File: src/rtl/half_adder_pkg.sv
// Shared constants, per-lane sum/carry helpers and the lane result type for half_adder.
package half_adder_pkg;

    localparam int unsigned HA_MAX_WIDTH = 64;

    // One lane's {sum,carry} result.
    typedef struct packed {
        logic sum;
        logic carry;
    } ha_pair_t;

    function automatic logic ha_sum(input logic a, input logic b);
        return a ^ b;
    endfunction

    function automatic logic ha_carry(input logic a, input logic b);
        return a & b;
    endfunction

endpackage

File: src/rtl/half_adder_if.sv
// Handshake bundle for half_adder: operand side (in_valid/in_ready/a/b) and
// result side (out_valid/out_ready/s/c).
//   master : the environment (drives operands, accepts results)
//   slave  : the half_adder stage
interface half_adder_if #(
    parameter int unsigned WIDTH = 1
) ();

    logic             in_valid;
    logic             in_ready;
    logic [WIDTH-1:0] a;
    logic [WIDTH-1:0] b;
    logic             out_valid;
    logic             out_ready;
    logic [WIDTH-1:0] s;
    logic [WIDTH-1:0] c;

    modport master (
        output in_valid, a, b, out_ready,
        input  in_ready, out_valid, s, c
    );

    modport slave (
        input  in_valid, a, b, out_ready,
        output in_ready, out_valid, s, c
    );

endinterface

File: src/rtl/half_adder_cell.sv
// One combinational half-adder lane.
//   a, b : operand bits
//   s    : a ^ b
//   c    : a & b
module half_adder_cell
    import half_adder_pkg::*;
(
    input  logic a,
    input  logic b,
    output logic s,
    output logic c
);

    ha_pair_t pair;

    assign pair = '{sum: ha_sum(a, b), carry: ha_carry(a, b)};
    assign s    = pair.sum;
    assign c    = pair.carry;

endmodule

File: src/rtl/half_adder.sv
// WIDTH independent half-adder lanes behind a single registered valid/ready stage.
//   clk   : rising-edge clock
//   rst_n : synchronous active-low reset
//   bus   : slave side of half_adder_if (in_valid/in_ready/a/b, out_valid/out_ready/s/c)
// One result per cycle at full throughput; latency one cycle.
module half_adder
    import half_adder_pkg::*;
#(
    parameter int unsigned WIDTH = 1
) (
    input  logic          clk,
    input  logic          rst_n,
    half_adder_if.slave   bus
);

    // Elaboration-time range check on the lane count.
    if (WIDTH < 1 || WIDTH > HA_MAX_WIDTH) begin : g_width_check
        $error("half_adder: WIDTH must be in 1..%0d", HA_MAX_WIDTH);
    end

    logic [WIDTH-1:0] sum_c;
    logic [WIDTH-1:0] carry_c;
    logic [WIDTH-1:0] s_q;
    logic [WIDTH-1:0] c_q;
    logic             out_valid_q;
    logic             accept_c;

    // Independent lanes: no carry crosses lane boundaries.
    for (genvar i = 0; i < WIDTH; i++) begin : g_lane
        half_adder_cell u_cell (
            .a (bus.a[i]),
            .b (bus.b[i]),
            .s (sum_c[i]),
            .c (carry_c[i])
        );
    end

    // Ready depends only on the output register and the consumer, never on in_valid.
    assign bus.in_ready = !out_valid_q || bus.out_ready;
    assign accept_c     = bus.in_valid && bus.in_ready;

    // Output stage: load on accept, clear valid on drain, otherwise hold.
    always_ff @(posedge clk) begin
        if (!rst_n) begin
            out_valid_q <= 1'b0;
            s_q         <= '0;
            c_q         <= '0;
        end else if (accept_c) begin
            out_valid_q <= 1'b1;
            s_q         <= sum_c;
            c_q         <= carry_c;
        end else if (out_valid_q && bus.out_ready) begin
            out_valid_q <= 1'b0;
        end
    end

    assign bus.out_valid = out_valid_q;
    assign bus.s         = s_q;
    assign bus.c         = c_q;

endmodule

File: src/flat_wrapper.sv
// flat-port wrapper written by rule: the top's interface ports become plain ports
module half_adder_flat import half_adder_pkg::*;
#(
    parameter int unsigned WIDTH = 1
)
  (clk, rst_n, bus_in_valid, bus_a, bus_b, bus_out_ready, bus_in_ready, bus_out_valid, bus_s, bus_c);
  half_adder_if #(.WIDTH(WIDTH)) bus_i ();
  input  logic clk;
  input  logic rst_n;
  input wire logic [$bits(bus_i.in_valid)-1:0] bus_in_valid;
  input wire logic [$bits(bus_i.a)-1:0] bus_a;
  input wire logic [$bits(bus_i.b)-1:0] bus_b;
  input wire logic [$bits(bus_i.out_ready)-1:0] bus_out_ready;
  output wire logic [$bits(bus_i.in_ready)-1:0] bus_in_ready;
  output wire logic [$bits(bus_i.out_valid)-1:0] bus_out_valid;
  output wire logic [$bits(bus_i.s)-1:0] bus_s;
  output wire logic [$bits(bus_i.c)-1:0] bus_c;
  assign bus_i.in_valid = bus_in_valid;
  assign bus_i.a = bus_a;
  assign bus_i.b = bus_b;
  assign bus_i.out_ready = bus_out_ready;
  assign bus_in_ready = bus_i.in_ready;
  assign bus_out_valid = bus_i.out_valid;
  assign bus_s = bus_i.s;
  assign bus_c = bus_i.c;
  half_adder #(.WIDTH(WIDTH)) u_core (.clk(clk), .rst_n(rst_n), .bus(bus_i));
endmodule
File: config.mk
export PLATFORM = ihp-sg13g2
export DESIGN_NAME = half_adder_flat
export DESIGN_NICKNAME = d
export VERILOG_FILES = /design/src/rtl/half_adder_pkg.sv /design/src/rtl/half_adder_if.sv /design/src/rtl/half_adder_cell.sv /design/src/rtl/half_adder.sv /design/src/flat_wrapper.sv
export SDC_FILE = /design/constraint.sdc
export NUM_CORES = 1
export LEC_CHECK = 0
export BUFFER_PORTS_ARGS = -buffer_cell sg13g2_buf_2
export CAP_MARGIN = 30
export CORE_AREA = 20 20 83 86
export CTS_CLUSTER_SIZE = 6
export DETAILED_ROUTE_END_ITERATION = 6
export DIE_AREA = 0 0 103 106
export GPL_ROUTABILITY_DRIVEN = 0
export SLEW_MARGIN = 15
export SYNTH_ARGS = -nofsm -noshare
export SYNTH_HDL_FRONTEND = slang
export SYNTH_SLANG_ARGS = --single-unit
File: constraint.sdc
create_clock -name clk -period 1.5 [get_ports clk]
set_clock_uncertainty 0.15 [all_clocks]
set_input_delay 0.3 -clock clk [delete_from_list [all_inputs] [get_ports clk]]
set_output_delay 0.3 -clock clk [all_outputs]
set_load 0.02 [all_outputs]
==> qor.log, run 1 <==
INFO  timing         unrepaired_setup_endpoints_after_global_routing=no
INFO  timing         timing_worst_slew_pin_value=0.0851ns
INFO  critical_path  required=1.05ns
INFO  timing         finalWorstPathRequiredPeriod=1.06ns
INFO  synthesis      synthFlopType=sg13g2_dfrbpq_1
INFO  global_route   first_global_vias=168
INFO  synthesis      count_of_mapped_cells_out_of_synthesis=16
INFO  clocking       ctsHoldBuffers=0
INFO  pwr            cellLeakagePower=0.211uW
INFO  clocking       cts_sinks=3
INFO  die            core_area=3770um2
INFO  critical_path  critPathCaptureType=output port
INFO  outcome        run_status=completed
INFO  die            design.die.area=10900um2
INFO  cells_and_area signed_area_change_from_the_synthesized_netlist_to_the_final_layout=45.8%
INFO  timing         fin_tns_setup=0ns
INFO  critical_path  criticalPathCategory=in -> out
INFO  global_route   gr_util_all_layers=1.07%
INFO  synthesis      synthTopCellsByArea=sg13g2_dfrbpq_1 (52%), sg13g2_and2_1 (6.5%), sg13g2_nand2b_1 (6.5%), sg13g2_nand2b_2 (5.2%), sg13g2_xnor2_1 (5.2%)
INFO  synthesis      postSynthRegisterBits=3
INFO  clocking       cts_root_buffer=sg13g2_buf_2
INFO  clocking       post_cts_setup_buffer_count=0
INFO  critical_path  critical_path_arrival=0.61ns
INFO  clocking       htreeDepth=1
INFO  timing         fmax=0.942GHz
INFO  synthesis      synth_sequential_area_ratio=52.3%
INFO  synthesis      syn_area_per_cell=17.6um2
INFO  routing        drt_wl_total=692um
INFO  global_route   pin_count_of_the_biggest_net_entering_global_routing=7
INFO  routing        vias=144
INFO  critical_path  setup.worst_path.start_class=input port
INFO  clocking       worst_skew_pair.late_latency=0.13ns
INFO  clocking       worst_setup_hold_path_clk_slew=0.03ns
INFO  hold_path      min-delay-start=rst_n
INFO  critical_path  crit_fanout=6
INFO  clocking       postCtsResizedCells=0
INFO  clocking       tritoncts.num_buffers=3
INFO  critical_path  cpMaxStageDelayCell=sg13g2_nand2b_2
INFO  die            fp-row-count=16
INFO  die            die_width=103um
INFO  pwr            total_chip_power=205uW
INFO  routing        drt_iter0_markers=2
INFO  routing        post-route-drc-count=0
INFO  die            initial_core_util=7.45%
INFO  timing         max_slew_headroom_at_the_worst_pin=96.6%
INFO  cells_and_area final-instance-count-excl-fill=31
INFO  die            floorplan.die.height=106um
INFO  global_route   global_route_wire_length_before_repair=1040um
INFO  critical_path  path_cells=buf_2, nand2b_2, buf_2
INFO  synthesis      synth.top_cell.area_share=52.3%
INFO  job            drv_cap=0
INFO  routing        ant_nets=0
INFO  timing         final_hold_viol_count=0
INFO  synthesis      synth_top_cell_by_area=sg13g2_dfrbpq_1
INFO  pwr            worst_ir_drop_vdd=0.260mV
INFO  synthesis      post_synth_most_frequent_cells=sg13g2_dfrbpq_1 (3), sg13g2_and2_1 (2), sg13g2_nand2b_1 (2)
INFO  placed_design  dp_hpwl=596um
INFO  placed_design  portBuffers=9
INFO  cells_and_area post_route_cells_drive_above_1_share=41.9%
INFO  critical_path  cp_slowest_stage_delay=0.14ns
INFO  die            n_tap_cell=0
INFO  routing        drt-wirelength-per-cell=22.3um
INFO  clocking       cts.path.max_buffers=2
INFO  routing        vias_per_cell=4.65
INFO  timing         fin_crit_sh=70.8%
INFO  cells_and_area antenna_diode_count=0
INFO  critical_path  startpoint=bus_out_ready
INFO  cells_and_area layout_net_count=38
INFO  timing         drv_fanout=0
INFO  global_route   globalRouteOverflowTotal=0
INFO  timing         setup_viol=0
INFO  pwr            power-per-cell-area=500nW/um2
INFO  synthesis      synth_warn=1
INFO  synthesis      synth_most_common_cell=sg13g2_dfrbpq_1
INFO  critical_path  crit_top_cell=sg13g2_buf_2
INFO  synthesis      mappedNetlistArea=281um2
INFO  global_route   grt_antenna_before_repair=0
INFO  synthesis      yosys.cell_types.count=12
INFO  clocking       clock_tree_from_tritoncts=done
INFO  routing        dr.pass1.iters=2
INFO  placed_design  placed_cells_incl_taps=27
INFO  timing         timing.final.max_slew_violations=0
INFO  critical_path  crit-reg2reg-launch=u_core.bus.out_valid
INFO  die            io_pins=10
INFO  hold_path      worst_hold_path_type=in -> reg
[worst max-delay path: cells and delay by family]
family	cells	cell delay [ns]
buf+inv	2	0.17
simple gates	1	0.14
[per-layer routing]
layer	vias to the layer above	part of all wire, %	wire length [um]	track usage (%)
Metal5	-	0	0	0
Metal2	62	30	208	1.70
Metal3	0	70	484	2.44
Metal1	82	-	-	-
Metal4	0	0	0	0
[final timing paths]
path | end | slack [ns] | cells past startpoint
min reg2reg | u_core.bus.c | 0.19 | 3
min | u_core.bus.out_valid | 0.18 | 2
max reg2reg | u_core.bus.s | 0.75 | 3
max | bus_in_ready | 0.44 | 3
[state kept, by name, summed over array words and instances, names as in the netlist]
| name | cells |
|---|---|
| u_core.bus.out_valid | 1 |
| u_core.bus.c | 1 |
| u_core.bus.s | 1 |
[final cells by class]
type                    count  area [um2]
clock buffers               3        27.2
clock inverters             1        5.44
tie cells                   3        21.8
repair buffers              9        81.6
multi-input cells          12         127
fillers                   288        3360
flip-flops and latches      3         147
[metrics by stage]
stage / instance area (um2) / hold WS (ns) / utilization [%] / setup slack, ns
final: 410 / 0.185 / 10.9 / 0.438
after floorplan: 296 / 0.223 / - / 0.567
after CTS: 410 / 0.183 / 10.9 / 0.427
after global placement: 377 / 0.189 / 10.0 / 0.441
after global routing: 410 / 0.180 / 10.9 / 0.413
after detailed placement: 377 / 0.189 / 10.0 / 0.428
[kinds of logic (layout without fill, tap and decap cells)]
| group | Yosys count | after routing | share of synthesized area (%) |
|---|---|---|---|
| AOI/OAI and AO/OA | 2 | 2 | 7.74 |
| and+or+nand+nor | 9 | 9 | 32.3 |
| other | 1 | 3 | 2.58 |
| xor gates and xnor gates | 1 | 1 | 5.16 |
| DFF | 3 | 3 | 52.3 |
| buffers and inverters | 0 | 13 | 0 |
[power by group]
group | total (uW) | internal, uW | switching [uW]
combinational | 23.7 | 12.1 | 11.5
sequential | 115 | 114 | 1.56
clock | 66.1 | 40.9 | 24.9
total | 205 | 167 | 38.0
[layout by cell type (no fill, tap or decap)]
cell             netlist  final
sg13g2_xnor2_1         1      1
sg13g2_nand2b_1        2      2
sg13g2_buf_2           0     12
sg13g2_nand2_1         1      1
sg13g2_nand3_1         1      1
sg13g2_and2_1          2      2
sg13g2_dfrbpq_1        3      3
sg13g2_and3_1          1      1
sg13g2_tiehi           1      3
sg13g2_a21oi_1         1      1
sg13g2_inv_1           0      1
sg13g2_nand4_1         1      1
sg13g2_a21o_1          1      1
sg13g2_nand2b_2        1      1
Note: power is estimated with default switching activity, not from simulation.
==> run 2, diff against run 1 <==
==> constraint.sdc (replaced) <==
create_clock -name clk -period 1.1 [get_ports clk]
set_clock_uncertainty 0.15 [all_clocks]
set_input_delay 0.22 -clock clk [delete_from_list [all_inputs] [get_ports clk]]
set_output_delay 0.22 -clock clk [all_outputs]
set_load 0.02 [all_outputs]
==> qor.log, run 2 (synthesized netlist as in run 1, its figures left out) <==
INFO  timing         timing_worst_slew_pin_value=0.0877ns [+0.00263 ns]
INFO  timing         fin_tns_setup=0ns [unchanged]
INFO  clocking       post_cts_setup_buffer_count=0 [unchanged]
INFO  cells_and_area final_cell_mix=sg13g2_buf_2 (12), sg13g2_dfrbpq_1 (3), sg13g2_tiehi (3)
INFO  pwr            worst_ir_drop_vdd=0.345mV [+33%]
INFO  die            floorplan.die.height=106um [unchanged]
INFO  global_route   grt_antenna_before_repair=0 [unchanged]
INFO  routing        drt-wirelength-per-cell=23.1um [+3.3%]
INFO  clocking       tritoncts.num_buffers=3 [unchanged]
INFO  timing         timing.final.max_slew_violations=0 [unchanged]
INFO  die            n_tap_cell=0 [unchanged]
INFO  pwr            p_sw_share=19.4% [+0.83 points]
INFO  die            fp-row-count=16 [unchanged]
INFO  clocking       postCtsResizedCells=0 [unchanged]
INFO  timing         finalWorstPathRequiredPeriod=0.914ns
INFO  cells_and_area signed_area_change_from_the_synthesized_netlist_to_the_final_layout=45.8% [unchanged]
INFO  timing         final_hold_viol_count=0 [unchanged]
INFO  critical_path  setup.worst_path.start_class=flop
INFO  routing        drt_wl_total=715um [+3.3%]
INFO  routing        dr_wl_metal4=0um [unchanged]
INFO  pwr            power_frac_comb=11.6% [about the same]
INFO  cells_and_area area.sequential=147um2 [unchanged]
INFO  global_route   global_route_wire_length_before_repair=1130um [+8.2%]
INFO  clocking       ctsHoldBuffers=0 [unchanged]
INFO  pwr            cellInternalPower=227uW [+36%]
INFO  pwr            power-per-cell-area=689nW/um2 [+38%]
INFO  global_route   first_global_vias=176 [+4.8%]
INFO  critical_path  criticalPathCategory=reg -> out
INFO  timing         fmax=1.09GHz
INFO  cells_and_area post_route_cells_drive_above_1_share=41.9% [unchanged]
INFO  clocking       cts_root_buffer=sg13g2_buf_2
INFO  pwr            cellLeakagePower=0.209uW [-1.1%]
INFO  timing         drv_fanout=0 [unchanged]
INFO  cells_and_area layout_net_count=38 [unchanged]
INFO  routing        route.metal3.wl=508um [+5.0%]
INFO  die            die_width=103um [unchanged]
INFO  pwr            pwr-share-clk=32.8% [+0.6 points]
INFO  cells_and_area antenna_diode_count=0 [unchanged]
INFO  cells_and_area design_area=410um2 [unchanged]
INFO  timing         fin_crit_sh=83.1%
INFO  routing        metal2_length=207um [-0.48%]
INFO  global_route   globalRouteOverflowTotal=0 [unchanged]
INFO  die            design.die.area=10900um2 [unchanged]
INFO  critical_path  critical_path_arrival=0.54ns [-0.07 ns]
INFO  routing        vias=145 [+0.69%]
INFO  routing        drt_iter0_markers=15 [+13]
INFO  routing        ant_nets=0 [unchanged]
INFO  clocking       worst_skew_pair.late_latency=0.14ns [about the same]
INFO  routing        post-route-drc-count=0 [unchanged]
INFO  die            io_pins=10 [unchanged]
INFO  timing         setup_viol=0 [unchanged]
INFO  die            core_area=3770um2 [unchanged]
INFO  outcome        run_status=completed
INFO  critical_path  crit_fanout=6 [unchanged]
INFO  critical_path  critPathCaptureType=output port
INFO  clocking       worst_setup_hold_path_clk_slew=0.03ns [about the same]
INFO  global_route   pin_count_of_the_biggest_net_entering_global_routing=7 [unchanged]
INFO  clocking       cts_sinks=3 [unchanged]
INFO  clocking       cts.path.max_buffers=2 [unchanged]
INFO  job            drv_cap=0 [unchanged]
INFO  clocking       clock_tree_from_tritoncts=done
INFO  cells_and_area layout.cells.most_common=sg13g2_buf_2
INFO  routing        dr.pass1.iters=2 [unchanged]
INFO  cells_and_area fill_cells=298 [+3.5%]
INFO  pwr            p_sw=54.7uW [+44%]
INFO  hold_path      worst_hold_path_type=in -> reg
INFO  placed_design  portBuffers=9 [unchanged]
INFO  timing         max_slew_headroom_at_the_worst_pin=96.5% [-0.10 points]
INFO  global_route   gr_util_all_layers=1.16% [+0.087 points]
INFO  cells_and_area area_occupied_by_multi_input_gates=127um2 [unchanged]
INFO  timing         unrepaired_setup_endpoints_after_global_routing=no
INFO  routing        vias_per_cell=4.68 [+0.69%]
INFO  die            initial_core_util=7.45% [unchanged]
INFO  pwr            sequentialPowerShare=55.7% [-0.5 points]
INFO  critical_path  required=0.73ns [-0.32 ns]
INFO  placed_design  dpl-instance-area=377um2 [unchanged]
INFO  clocking       htreeDepth=1 [unchanged]
[run 2: stage by stage]
| step | power, uW | hold slack [ns] | cells | util, % | setup WS (ns) |
|---|---|---|---|---|---|
| 3_3_place_gp | 190 | 0.189 | 27 | 10.0 | 0.201 |
| 6_report | 282 | 0.108 | 31 | 10.9 | 0.186 |
| 4_1_cts | 286 | 0.104 | 31 | 10.9 | 0.180 |
| 5_1_grt | 298 | 0.0987 | 31 | 10.9 | 0.126 |
| 2_1_floorplan | 175 | 0.157 | 18 | - | 0.247 |
| 3_5_place_dp | 192 | 0.188 | 27 | 10.0 | 0.192 |
[run 2: layout make-up]
| cell class | count | share of cell area (%) |
|---|---|---|
| repair buffers | 9 | 19.9 |
| clock inverters | 1 | 1.33 |
| clock buffers | 3 | 6.64 |
| flip-flops and latches | 3 | 35.8 |
| tie cells | 3 | 5.31 |
| multi-input cells | 12 | 31.0 |
[run 2: per-layer routing]
layer   track usage, %  share of wire, %  vias up
Metal1               -                 -       82
Metal2            1.84                29       63
Metal3            2.63                71        0
Metal4               0                 0        0
Metal5               0                 0        -
[run 2: critical path, stage by stage (launching register included)]
cell and delay, ns:
sg13g2_dfrbpq_1 0.19, sg13g2_nand2b_2 0.09, sg13g2_buf_2 0.12
[run 2: final timing paths]
kind / start / to / slack, ns / cells past startpoint
worst max-delay path: u_core.bus.out_valid / bus_in_ready / 0.19 / 2
worst min-delay path: rst_n / u_core.bus.out_valid / 0.11 / 2
worst max register to register: u_core.bus.out_valid / u_core.bus.s / 0.35 / 3
worst min register to register: u_core.bus.c / u_core.bus.c / 0.19 / 3
[run 2: power by group through the flow]
stage	clock network, uW	registers, uW	logic [uW]
5_1_grt	104	158	36.2
4_1_cts	95.2	157	33.0
3_5_place_dp	0	159	32.9
6_report	92.5	157	32.7
3_3_place_gp	0	158	32.0
2_1_floorplan	0	162	13.1
==> run 3, diff against run 2 <==
==> constraint.sdc (replaced) <==
create_clock -name clk -period 0.8 [get_ports clk]
set_clock_uncertainty 0.15 [all_clocks]
set_input_delay 0.16 -clock clk [delete_from_list [all_inputs] [get_ports clk]]
set_output_delay 0.16 -clock clk [all_outputs]
set_load 0.02 [all_outputs]
==> qor.log, run 3 (synthesized netlist as in run 1, its figures left out) <==
INFO  routing        route.metal3.wl=466um [-8.3%]
INFO  routing        dr.pass1.iters=2 [unchanged]
INFO  timing         timing.final.max_slew_violations=0 [unchanged]
INFO  placed_design  placed_cells_incl_taps=27 [unchanged]
INFO  critical_path  required=0.49ns [-0.24 ns]
INFO  routing        vias_per_cell=4.75 [+1.6%]
INFO  timing         fmax=1.25GHz
INFO  cells_and_area layout_net_count=39 [+2.6%]
INFO  clocking       cts_root_buffer=sg13g2_buf_2
INFO  clocking       tritoncts.num_buffers=3 [unchanged]
INFO  die            floorplan.die.height=106um [unchanged]
INFO  cells_and_area layout.cells.most_common=sg13g2_buf_2
INFO  placed_design  dpl-instance-area=379um2 [+0.48%]
INFO  outcome        run_status=completed
INFO  timing         timing_worst_slew_pin_value=0.0775ns [-0.0102 ns]
INFO  critical_path  crit_fanout=2 [-4]
INFO  cells_and_area signed_area_change_from_the_synthesized_netlist_to_the_final_layout=60.0%
INFO  global_route   first_global_vias=171 [-2.8%]
INFO  clocking       ctsHoldBuffers=0 [unchanged]
INFO  job            drv_cap=0 [unchanged]
INFO  clocking       clock_tree_from_tritoncts=done
INFO  cells_and_area final-instance-count-excl-fill=32 [+3.2%]
INFO  timing         fin_tns_setup=0ns [unchanged]
INFO  critical_path  critPathCaptureType=output port
INFO  die            fp-row-count=16 [unchanged]
INFO  routing        post-route-drc-count=0 [unchanged]
INFO  cells_and_area final_cell_mix=sg13g2_buf_2 (11), sg13g2_tiehi (3)
INFO  placed_design  portBuffers=9 [unchanged]
INFO  cells_and_area antenna_diode_count=0 [unchanged]
INFO  clocking       cts_sinks=3 [unchanged]
INFO  routing        drt_wl_total=729um [+2.0%]
INFO  clocking       cts.path.max_buffers=2 [unchanged]
INFO  global_route   pin_count_of_the_biggest_net_entering_global_routing=6 [-1]
INFO  routing        ant_nets=0 [unchanged]
INFO  pwr            worst_ir_drop_vdd=1.61mV [+370%]
INFO  timing         timing.hold.ws=0.0505ns [-0.0575 ns]
INFO  routing        drt-wirelength-per-cell=22.8um [-1.2%]
INFO  critical_path  critical_path_arrival=0.49ns [-0.05 ns]
INFO  timing         drv_fanout=0 [unchanged]
INFO  routing        vias=152 [+4.8%]
INFO  routing        drt_iter0_markers=16 [+1]
INFO  pwr            cellLeakagePower=0.209uW [+0.36%]
INFO  die            core_area=3770um2 [unchanged]
INFO  pwr            power-per-cell-area=879nW/um2 [+28%]
INFO  timing         max_slew_headroom_at_the_worst_pin=96.9% [+0.41 points]
INFO  timing         setup_viol=0 [unchanged]
INFO  global_route   global_route_wire_length_before_repair=1130um [unchanged]
INFO  critical_path  setup.worst_path.start_class=flop
INFO  critical_path  criticalPathCategory=reg -> out
INFO  routing        dr_wl_metal4=0um [unchanged]
INFO  timing         fin_crit_sh=99.9%
INFO  cells_and_area finish.utilization=11.9% [+1.1 points]
INFO  timing         unrepaired_setup_endpoints_after_global_routing=yes
INFO  global_route   grt_antenna_before_repair=0 [unchanged]
INFO  routing        metal2_length=262um [+27%]
INFO  die            design.die.area=10900um2 [unchanged]
INFO  die            initial_core_util=7.45% [unchanged]
INFO  die            io_pins=10 [unchanged]
INFO  global_route   globalRouteOverflowTotal=0 [unchanged]
INFO  die            die_width=103um [unchanged]
INFO  cells_and_area design_area=450um2 [+9.7%]
INFO  clocking       worst_setup_hold_path_clk_slew=0.03ns [about the same]
INFO  timing         final_hold_viol_count=0 [unchanged]
INFO  timing         finalWorstPathRequiredPeriod=0.799ns
INFO  clocking       htreeDepth=1 [unchanged]
INFO  global_route   gr_util_all_layers=1.13% [-0.029 points]
INFO  clocking       worst_skew_pair.late_latency=0.13ns [about the same]
INFO  die            n_tap_cell=0 [unchanged]
INFO  hold_path      worst_hold_path_type=in -> reg
INFO  cells_and_area post_route_cells_drive_above_1_share=46.9% [+4.9 points]
-- run 3: changes by cell type in the layout (fill, tap and decap cells not counted), sizes merged --
cell and delta:
buf +1
-- run 3: worst paths after layout --
kind	end	cells after the start	startpoint	slack, ns
min reg2reg	u_core.bus.c	3	u_core.bus.c	0.20
max reg2reg	u_core.bus.s	4	u_core.bus.out_valid	0.01
min	u_core.bus.out_valid	2	rst_n	0.05
max	bus_in_ready	2	u_core.bus.out_valid	0.0009
-- run 3: where the power goes --
part / switching [uW] / internal, uW
Sequential: 2.99 / 214
Clock: 47.4 / 76.7
Combinational: 23.8 / 29.8
-- run 3: critical path: stages (launching register included) --
cell,delay (ns)
sg13g2_dfrbpq_2,0.19
sg13g2_nand2b_2,0.07
sg13g2_buf_8,0.09
-- run 3: what timing repair did --
action                                  in CTS  in global routing
gates cloned                                 0                  0
setup buffers                                1                  0
pin swaps                                    0                  1
resized for setup                            1                  0
endpoints found under the setup margin       1                  2
-- run 3: area by class of cell --
type | count | area (um2)
repair buffers | 10 | 120
fillers | 288 | 3320
tie cells | 3 | 21.8
flip-flops and latches | 3 | 149
multi-input cells | 12 | 127
clock inverters | 1 | 5.44
clock buffers | 3 | 27.2
-- run 3: per-stage QoR --
stage               power, uW  setup WS [ns]
finish                    395       0.000900
global route              415        -0.0305
CTS                       399       -0.00427
detailed placement        265        -0.0194
global placement          264       -0.00255
floorplan                 242         0.0104
-- run 3: routing by layer --
metal | share of wire (%) | GRT usage [%] | vias to the layer above
Metal5 | 0 | 0 | -
Metal4 | 0 | 0 | 0
Metal3 | 64 | 2.40 | 0
Metal2 | 36 | 2.02 | 67
Metal1 | - | - | 85
